File: src/rtl/fetch_stage.sv
// rtl/fetch_stage.sv - instruction fetch stage: IF/ID register, one-entry decode-stall hold buffer, redirect squash
// Optional FETCH_PERF_EN adds saturating fetch/stall performance counters.
module fetch_stage #(
    parameter int                WORD_W    = 32,
    parameter logic [WORD_W-1:0] NOP_INSTR = 32'h0000_0000
) (
    input  logic              CLK,
    input  logic              RST,
    input  logic [WORD_W-1:0] pc_in,
    output logic              pcenable,
    output logic              iREN,
    output logic [WORD_W-1:0] iaddr,
    input  logic              ihit,
    input  logic [WORD_W-1:0] iload,
    input  logic              id_stall,
    input  logic              flush,
    output logic              ifid_valid,
    output logic [WORD_W-1:0] ifid_instr,
    output logic [WORD_W-1:0] ifid_npc
`ifdef FETCH_PERF_EN
    ,
    output logic [31:0]       perf_fetched,
    output logic [31:0]       perf_stall
`endif
);

    typedef enum logic {FETCH, HOLD} state_t;

    state_t            state_q, state_d;
    logic              valid_q, valid_d;
    logic [WORD_W-1:0] instr_q, instr_d;
    logic [WORD_W-1:0] npc_q, npc_d;
    logic [WORD_W-1:0] hold_instr_q, hold_instr_d;
    logic [WORD_W-1:0] hold_npc_q, hold_npc_d;
    logic [WORD_W-1:0] pc_plus4;

    assign iaddr      = pc_in;
    assign ifid_valid = valid_q;
    assign ifid_instr = instr_q;
    assign ifid_npc   = npc_q;
    assign pc_plus4   = pc_in + WORD_W'(4);

    always_comb begin
        state_d      = state_q;
        valid_d      = valid_q;
        instr_d      = instr_q;
        npc_d        = npc_q;
        hold_instr_d = hold_instr_q;
        hold_npc_d   = hold_npc_q;
        pcenable     = 1'b0;
        iREN         = 1'b0;
        if (RST) begin
            state_d = FETCH;
        end else if (flush) begin
            // PC must load the redirect target even though nothing is fetched
            pcenable     = 1'b1;
            valid_d      = 1'b0;
            instr_d      = NOP_INSTR;
            state_d      = FETCH;
            hold_instr_d = NOP_INSTR;
            hold_npc_d   = '0;
        end else begin
            case (state_q)
                FETCH: begin
                    iREN = 1'b1;
                    if (ihit) begin
                        pcenable = 1'b1;
                        if (id_stall) begin
                            hold_instr_d = iload;
                            hold_npc_d   = pc_plus4;
                            state_d      = HOLD;
                        end else begin
                            valid_d = 1'b1;
                            instr_d = iload;
                            npc_d   = pc_plus4;
                        end
                    end else if (!id_stall) begin
                        valid_d = 1'b0;
                        instr_d = NOP_INSTR;
                    end
                end
                HOLD: begin
                    if (!id_stall) begin
                        valid_d = 1'b1;
                        instr_d = hold_instr_q;
                        npc_d   = hold_npc_q;
                        state_d = FETCH;
                    end
                end
                default: state_d = FETCH;
            endcase
        end
    end

`ifdef FETCH_PERF_EN
    logic [31:0] perf_fetched_q, perf_fetched_d;
    logic [31:0] perf_stall_q, perf_stall_d;

    assign perf_fetched = perf_fetched_q;
    assign perf_stall   = perf_stall_q;

    always_comb begin
        perf_fetched_d = perf_fetched_q;
        perf_stall_d   = perf_stall_q;
        if (pcenable && !flush && perf_fetched_q != 32'hFFFF_FFFF)
            perf_fetched_d = perf_fetched_q + 32'd1;
        if (((iREN && !ihit) || state_q == HOLD) && perf_stall_q != 32'hFFFF_FFFF)
            perf_stall_d = perf_stall_q + 32'd1;
    end

    always_ff @(posedge CLK) begin
        if (RST) begin
            perf_fetched_q <= '0;
            perf_stall_q   <= '0;
        end else begin
            perf_fetched_q <= perf_fetched_d;
            perf_stall_q   <= perf_stall_d;
        end
    end
`endif

    always_ff @(posedge CLK) begin
        if (RST) begin
            state_q      <= FETCH;
            valid_q      <= 1'b0;
            instr_q      <= NOP_INSTR;
            npc_q        <= '0;
            hold_instr_q <= NOP_INSTR;
            hold_npc_q   <= '0;
        end else begin
            state_q      <= state_d;
            valid_q      <= valid_d;
            instr_q      <= instr_d;
            npc_q        <= npc_d;
            hold_instr_q <= hold_instr_d;
            hold_npc_q   <= hold_npc_d;
        end
    end

endmodule
File: config.mk
export PLATFORM = ihp-sg13g2
export DESIGN_NAME = fetch_stage
export DESIGN_NICKNAME = d
export VERILOG_FILES = /design/src/rtl/fetch_stage.sv
export SDC_FILE = /design/constraint.sdc
export NUM_CORES = 1
export LEC_CHECK = 0
export ABC_AREA = 1
export BUFFER_PORTS_ARGS = -buffer_cell sg13g2_buf_2
export CAP_MARGIN = 0
export CORE_MARGIN = 20
export CORE_UTILIZATION = 45
export CTS_CLUSTER_DIAMETER = 120
export DETAILED_ROUTE_END_ITERATION = 7
export HOLD_SLACK_MARGIN = 0.1
export PLACE_DENSITY = 0.71
export SLEW_MARGIN = 20
export SYNTH_ARGS = -nofsm -noshare
export SYNTH_HDL_FRONTEND = slang
export SYNTH_SLANG_ARGS = --single-unit
File: constraint.sdc
create_clock -name CLK -period 2.55 [get_ports CLK]
set_clock_uncertainty 0.05 [all_clocks]
set_input_delay 0.1275 -clock CLK [delete_from_list [all_inputs] [get_ports CLK]]
set_output_delay 0.1275 -clock CLK [all_outputs]
set_load 0.005 [all_outputs]
* Yosys cells after proc, flatten, opt, wreduce, memory -nomap -nowiden
Index checks and enable logic that the tools add are counted.
** Storage, ports and cells
- Flip-flop bits (word level) :: 130
- Word-level logic and storage cells :: 40
** Operators by class
- Add/sub/neg operators :: 1
- Bitwise logic cells :: 2
- Multiplexer cells :: 23
- Eq/ne operators :: 4
- Reduce and logical (&&, ||, !) cells :: 4
** Operators by type and width (count)
- two-way mux 32 bit :: 7
- one-hot mux 32 bit (2 select lines) :: 2
- adder 32 x 3 -> 32 bit, second input constant :: 1
- two-way mux 1 bit :: 12
- inequality test 2 bit, second input constant :: 3
- one-hot mux 1 bit (2 select lines) :: 2
- AND reduction 4 bit :: 1
- inequality test 3 bit, second input constant :: 1
- AND reduction 3 bit :: 1
- inverter 1 bit :: 2
- AND reduction 2 bit :: 1
- OR reduction 2 bit :: 1

* Longest topological paths before layout
Gate-level depths: netlist of the first run.
- Depth after elaboration :: 4
- Depth in mapped cells :: 15

* Worst setup path after synthesis of the first run
No wires, ideal clock.
- Path type :: input-to-reg
- Start point :: input pc_in[4]
- End point :: register npc_q[30] (netlist: ifid_npc[30])
- Required time :: 2.375 ns
- Path slack :: 0.196 ns
- Library setup time :: 0.125 ns
- Arrival :: 2.179 ns
- Stages :: 15
- Cells stage by stage :: nand3_1 -> nor3_2 -> nand4_1 -> nor3_2 -> nand4_1 -> nor3_2 -> nand4_1 -> nor3_2 -> nand4_1 -> nor3_2 -> nand2_1 -> xor2_1 -> nand2_2 -> nand2b_2 -> a21oi_2
** Between the ends
- Longest elaborated chain between the ends :: 4
** Ends and longest elaborated chain
- from (decl) :: RTL line 9 : input logic [WORD_W-1:0] pc_in,
- adder 32 x 3 -> 32 bit :: RTL line 41 : assign pc_plus4 = pc_in + WORD_W'(4);
- two-way mux 32 bit :: RTL line 68 : if (id_stall) begin
- two-way mux 32 bit :: RTL line 66 : if (ihit) begin
- one-hot mux 32 bit (2 select lines) :: RTL line 63 : case (state_q)
- to (signal assigned) :: RTL line 134 : npc_q <= npc_d;
- to (decl) :: RTL line 32 : logic [WORD_W-1:0] npc_q, npc_d;
Every way passes these cells. The select of a mux whose other input is x is not followed.
A chain may end at the register's enable or synchronous reset.

* Worst setup path after layout of the first run
- Start point :: input pc_in[4]
- End point :: register npc_q[29] (netlist: ifid_npc[29])
The elaborated chain is that of the path after synthesis.

==> summary.txt, run 1 <==
All-layer global routing usage: 8.89%
Seq/Total Area, Yosys: 54.1%
Fraction of layout cells with a size suffix above 1: 19.2%
Crit path time final: 2.46 ns
DR vias: 6309
Clk network pwr share: 44.1%
Top cells by area, synth: dfrbpq_1 (54%), a21oi_1 (12%), o21ai_1 (9.6%)
Flop pwr share: 48.8%
Synth top cells by count: a21oi_1 (158), dfrbpq_1 (130), o21ai_1 (124)
Net Sw Frac: 16.7%
Mapped Area: 11800 um2
Failing checks: fanout limit
Via-per-instance ratio: 5.28
N_taps: 0
Worst min path class: primary input to register
Finished Layout Cells: 1196
Leakage: 658 nW
Setup Total Neg Slack: 0 ns
Post-CTS sizing: 0
Die Area: 40700 um2
Top-count cell post-synth: a21oi_1
PortBufs: 167
Worst-Margin Slew: 0.359 ns
Total congestion overflow: 0
Yosys cell types: 23
Total CTS buffers: 49
Comb pwr share: 7.1%
Worst Hold Slack: 0.117 ns
Max stage delay on crit path: 0.38 ns
Die height: 202 um
Final Max Tran Viols: 0
Final setup fails: 0
#FFs+latches synth: 130
Antenna violations before repair: 0
Post-route cell area: 17200 um2
Fin crit share: 96.3%
Synth warnings: 1
Peak Freq: 407 MHz
Crit path max-delay cell type: dlygate4sd3_1
Routed WL: 27300 um
Cells after DPL: 1049
Worst Setup Start Kind: primary input
Die X-Extent: 202 um
Root buffer cell: buf_8
CP most frequent cell: nor3_2
Worst skew pair latency: 0.36 ns
Synth area leader: dfrbpq_1
First-pass GRT wire length: 42600 um
Synth Flop Type: dfrbpq_1
Area Overhead vs Synth: 45.9%
Top-area cell type share of the netlist area: 54.1%
PD cells: 343 nW/um2
Core Footprint: 25600 um2
Worst EP required: 2.74 ns
Mapped Avg Cell Area: 15.5 um2
Avg WL per Cell: 22.8 um
Max-fanout violation count: 1
GPL Wtd Cong: 0.556
Ant diodes: 0
Max_slew headroom: 85.7%
Initial Utilization: 46.0%
Maxcap violations: 0
IO Count: 168
Fin. Hold Viols: 0
Power Internal: 0.00491 W
Post-DP Area: 14200 um2
Max VDD drop: 4.27 mV
Nets: 1265
Top delay family on crit path: simple AND/OR/NAND/NOR gates
CP bufs+invs: 5
DRC errors left: 0
Initial DRC Count: 314
DRT Pass-1 Iters: 4
DP Worst Slack: -0.0102 ns
Pin count of the biggest net entering global routing: 17
Crit. End Element: register
CTS max path bufs: 3
Std cell rows: 42
Crit Path Max Fanout: 4
CTS clk-pin slew, worst paths: 0.03 ns
CP Cell Sequence: buf_2, nand3_1, nor3_2, nand4_1, buf_2, nor3_2, nand4_1, buf_2, nor3_2, nand4_1, nor3_2, nand4_1, nor3_2, xor2_1, dlygate4sd3_1, inv_1, a21o_1, a21oi_2
TritonCTS clock tree: done
Fin worst setup slack: 0.0934 ns
Post-route ant nets: 0
Crit Path Category: primary input to register
Outcome: finished with violations
Psw: 0.000986 W
Hpwl dp: 19700 um
Critical path arrival: 2.64 ns
Sinks on Clock Net: 130
H-Tree Depth: 5
Vias in the first global route: 6540
Cells after synthesis: 761
cells by family after synthesis:
| group | Yosys count | synth area share [%] |
|---|---|---|
| AOI/OAI and AO/OA | 313 | 25.3 |
| DFF | 130 | 54.1 |
| other | 1 | 0.0617 |
| and+or+nand+nor | 117 | 8.19 |
| xor gates and xnor gates | 22 | 2.71 |
| buffers and inverters | 178 | 9.65 |
sequential cells by signal, summed over array words and instances (netlist names):
name and flops:
ifid_instr 32, ifid_npc 32, hold_npc_q 32, state_q 1, hold_instr_q 32, ifid_valid 1
power by group through the flow:
stage               combinational, W  clock [W]  sequential [W]
floorplan                   0.000180          0         0.00289
global placement            0.000325          0         0.00290
detailed placement          0.000328          0         0.00290
CTS                         0.000411    0.00263         0.00288
global route                0.000463    0.00273         0.00288
finish                      0.000416    0.00260         0.00288
stage by stage:
step	util, %	power, W
3_3_place_gp	55.3	0.00322
6_report	67.0	0.00589
5_1_grt	67.0	0.00607
2_1_floorplan	-	0.00307
4_1_cts	66.8	0.00592
3_5_place_dp	55.3	0.00323
worst register-to-register path, delay by kind of cell (launching register included):
kind | cells | stage delay [ns]
buffers and inverters | 4 | 1.01
DFF | 1 | 0.24
and+or+nand+nor | 2 | 0.19
AOI/OAI and AO/OA | 1 | 0.08
metal layers:
| metal | vias up | global-route usage, % | wire (um) |
|---|---|---|---|
| Metal4 | 0 | 0 | 669 |
| Metal3 | 100 | 13.2 | 11500 |
| Metal2 | 2844 | 23.5 | 15100 |
| Metal5 | - | 0 | 0 |
| Metal1 | 3365 | - | - |
timing repair:
| action | CTS | global route |
|---|---|---|
| setup buffers | 0 | 8 |
| hold endpoints to repair | 125 | 0 |
| setup endpoints to repair | 0 | 4 |
| hold buffers | 88 | 0 |
path summary, 6_finish.rpt:
path / from / endpoint / slack, ns / depth (start not counted)
min: flush / ifid_valid$_SDFFE_PP0P_ / 0.12 / 4
max reg2reg: state_q$_SDFF_PP0_ / ifid_instr[10]$_SDFFE_PP0P_ / 0.86 / 7
max: pc_in[4] / ifid_npc[29]$_SDFFE_PP0P_ / 0.09 / 18
min reg2reg: hold_instr_q[1]$_SDFFE_PP0P_ / hold_instr_q[1]$_SDFFE_PP0P_ / 0.24 / 2
final cells by class:
cell class,count,area [um2]
Inverter,90,490
Tie cell,130,943
Clock inverter,2,10.9
Multi-Input combinational cell,452,4260
Sequential cell,130,6370
Timing Repair Buffer,343,3590
Fill cell,1255,8440
Clock buffer,49,1500
layout by cell type, fill, tap and decap left out, drive strengths merged, types with 10 or more instances in the layout:
cell type / n
buf: 304
a21oi: 162
dfrbpq: 130
tiehi: 130
o21ai: 124
inv: 92
dlygate4sd3: 88
nand2: 73
a21o: 19
nor2: 13
xnor2: 12
xor2: 10
nor3: 10
Power figures use the tool's default switching activity.
==> run 2, diff against run 1 <==
--- a/constraint.sdc
+++ b/constraint.sdc
@@ -4,2 +4,2 @@
 set_output_delay 0.1275 -clock CLK [all_outputs]
-set_load 0.005 [all_outputs]
+set_load 0.01 [all_outputs]
==> summary.txt, run 2 (synthesis gave the netlist of run 1 again) <==
IO Count: 168
Utilization after layout: 66.8%
DRC errors left: 0
Setup Total Neg Slack: 0 ns
Via-per-instance ratio: 5.23
Hpwl dp: 19600 um
Cells after DPL: 1048
Fraction of layout cells with a size suffix above 1: 19.3%
Max_slew headroom: 86.9%
WHS Path Cells: 6
Sinks on Clock Net: 130
Metal3 routed WL: 11400 um
Area Overhead vs Synth: 45.4%
Commonest non-fill, non-tap cells in the layout: buf_2 (168), a21oi_1 (158), dfrbpq_1 (130), tiehi (130), o21ai_1 (124)
Critical path arrival: 2.66 ns
Critical R2R Launch: state_q$_SDFF_PP0_
DRT Pass-1 Iters: 4
Avg WL per Cell: 22.5 um
Fin crit share: 97.1%
Final setup fails: 0
Initial Utilization: 46.0%
DR vias: 6229
Top routing layer in use: Metal4
Fillers: 1265
Max VDD drop: 4.07 mV
Crit Path Category: primary input to register
Die X-Extent: 202 um
Post-CTS sizing: 0
Post-route ant nets: 0
Core Footprint: 25600 um2
Reg2Reg Setup Slack: 0.87 ns
N_taps: 0
CTS clk-pin slew, worst paths: 0.02 ns
Ant diodes: 0
Most common cell after layout, fill and taps aside: buf_2
Maxcap violations: 0
Hold path start: pc_in[21]
CP bufs+invs: 6
Metal2 Wirelength: 14800 um
Total congestion overflow: 0
Die height: 202 um
Antenna violations before repair: 0
Worst min path class: primary input to register
Fin worst setup slack: 0.0728 ns
RR Endpoint: ifid_instr[3]$_SDFFE_PP0P_
Max stage delay on crit path: 0.38 ns
Worst R2R Path Depth: 7
Outcome: finished with violations
Finished Layout Cells: 1190
Final Max Tran Viols: 0
CP Cell Sequence: dlygate4sd3_1, buf_2, nand4_1, buf_4, nor3_2, nand4_1, buf_2, nor3_2, nand4_1, nor3_2, nand4_1, nor3_2, xor2_1, inv_1, dlygate4sd3_1, a21oi_1
Fin. Hold Viols: 0
Crit path max-delay cell type: dlygate4sd3_1
Vias in the first global route: 6461
CTS max path bufs: 3
Crit Path Max Fanout: 4
Nets: 1259
GPL Wtd Cong: 0.554
All-layer global routing usage: 8.66%
PD cells: 345 nW/um2
Worst skew pair latency: 0.36 ns
H-Tree Depth: 5
Failing checks: fanout limit
Crit path time final: 2.48 ns
Metal4 routed WL: 578 um
Worst EP required: 2.74 ns
Die Area: 40700 um2
Worst-Margin Slew: 0.329 ns
Initial DRC Count: 308
Root buffer cell: buf_8
TritonCTS clock tree: done
Hold endpoint: hold_npc_q[21]$_SDFFE_PP0P_
PortBufs: 167
DP Worst Slack: -0.0823 ns
Std cell rows: 42
Peak Freq: 404 MHz
Max-fanout violation count: 1
Leakage: 657 nW
Crit. End Element: register
First-pass GRT wire length: 41600 um
Multi-input gate area: 4260 um2
Total CTS buffers: 49
Area occupied by registers: 6370 um2
Pin count of the biggest net entering global routing: 17
Top delay family on crit path: simple AND/OR/NAND/NOR gates
Routed WL: 26800 um
Worst Setup Start Kind: primary input
run 2: power by group:
part | switching [W] | internal [W] | total (W)
logic | 0.000230 | 0.000195 | 0.000425
clock network | 0.000742 | 0.00186 | 0.00260
registers | 0.0000237 | 0.00285 | 0.00288
total | 0.000996 | 0.00491 | 0.00590
run 2: cell type report:
cell class              instances  share of cell area [%]
clock buffers                  49                    8.79
clock inverters                 2                  0.0636
inverters                      90                    2.86
multi-input cells             452                    24.9
flip-flops and latches        130                    37.2
tie cells                     130                    5.51
repair buffers                337                    20.7
run 2: routing by layer:
metal	vias to the layer above	global-route usage [%]
Metal5	-	0
Metal2	2757	22.3
Metal3	122	13.3
Metal4	0	0
Metal1	3350	-
run 2: how the worst max path moves through the flow:
stage	from	endpoint	slack, ns	depth (start not counted)
floorplan	pc_in[4]	ifid_npc[30]$_SDFFE_PP0P_	0.20	15
global placement	pc_in[2]	ifid_npc[30]$_SDFFE_PP0P_	0.05	16
detailed placement	pc_in[2]	ifid_npc[30]$_SDFFE_PP0P_	-0.08	16
CTS	pc_in[7]	hold_npc_q[29]$_SDFFE_PP0P_	0.04	14
global route	pc_in[7]	hold_npc_q[29]$_SDFFE_PP0P_	-0.06	16
finish	pc_in[7]	hold_npc_q[29]$_SDFFE_PP0P_	0.07	16
run 2: through the flow:
| stage | total power [W] | instance area, um2 | hold WS, ns |
|---|---|---|---|
| 2_1_floorplan | 0.00309 | 12700 | 0.150 |
| 3_3_place_gp | 0.00323 | 14100 | 0.225 |
| 3_5_place_dp | 0.00324 | 14100 | 0.228 |
| 4_1_cts | 0.00593 | 17100 | 0.102 |
| 5_1_grt | 0.00609 | 17100 | 0.124 |
| 6_report | 0.00590 | 17100 | 0.121 |
run 2: worst min-delay path, delay by kind of cell:
family	cells	cell delay [ns]
buffers and inverters	3	0.17
and+or+nand+nor	1	0.07
AOI/OAI and AO/OA	2	0.13
run 2: repair_timing:
item	CTS	global route
hold buffers	86	0
endpoints found under the hold margin	125	0
setup buffers	0	5
endpoints found under the setup margin	0	2
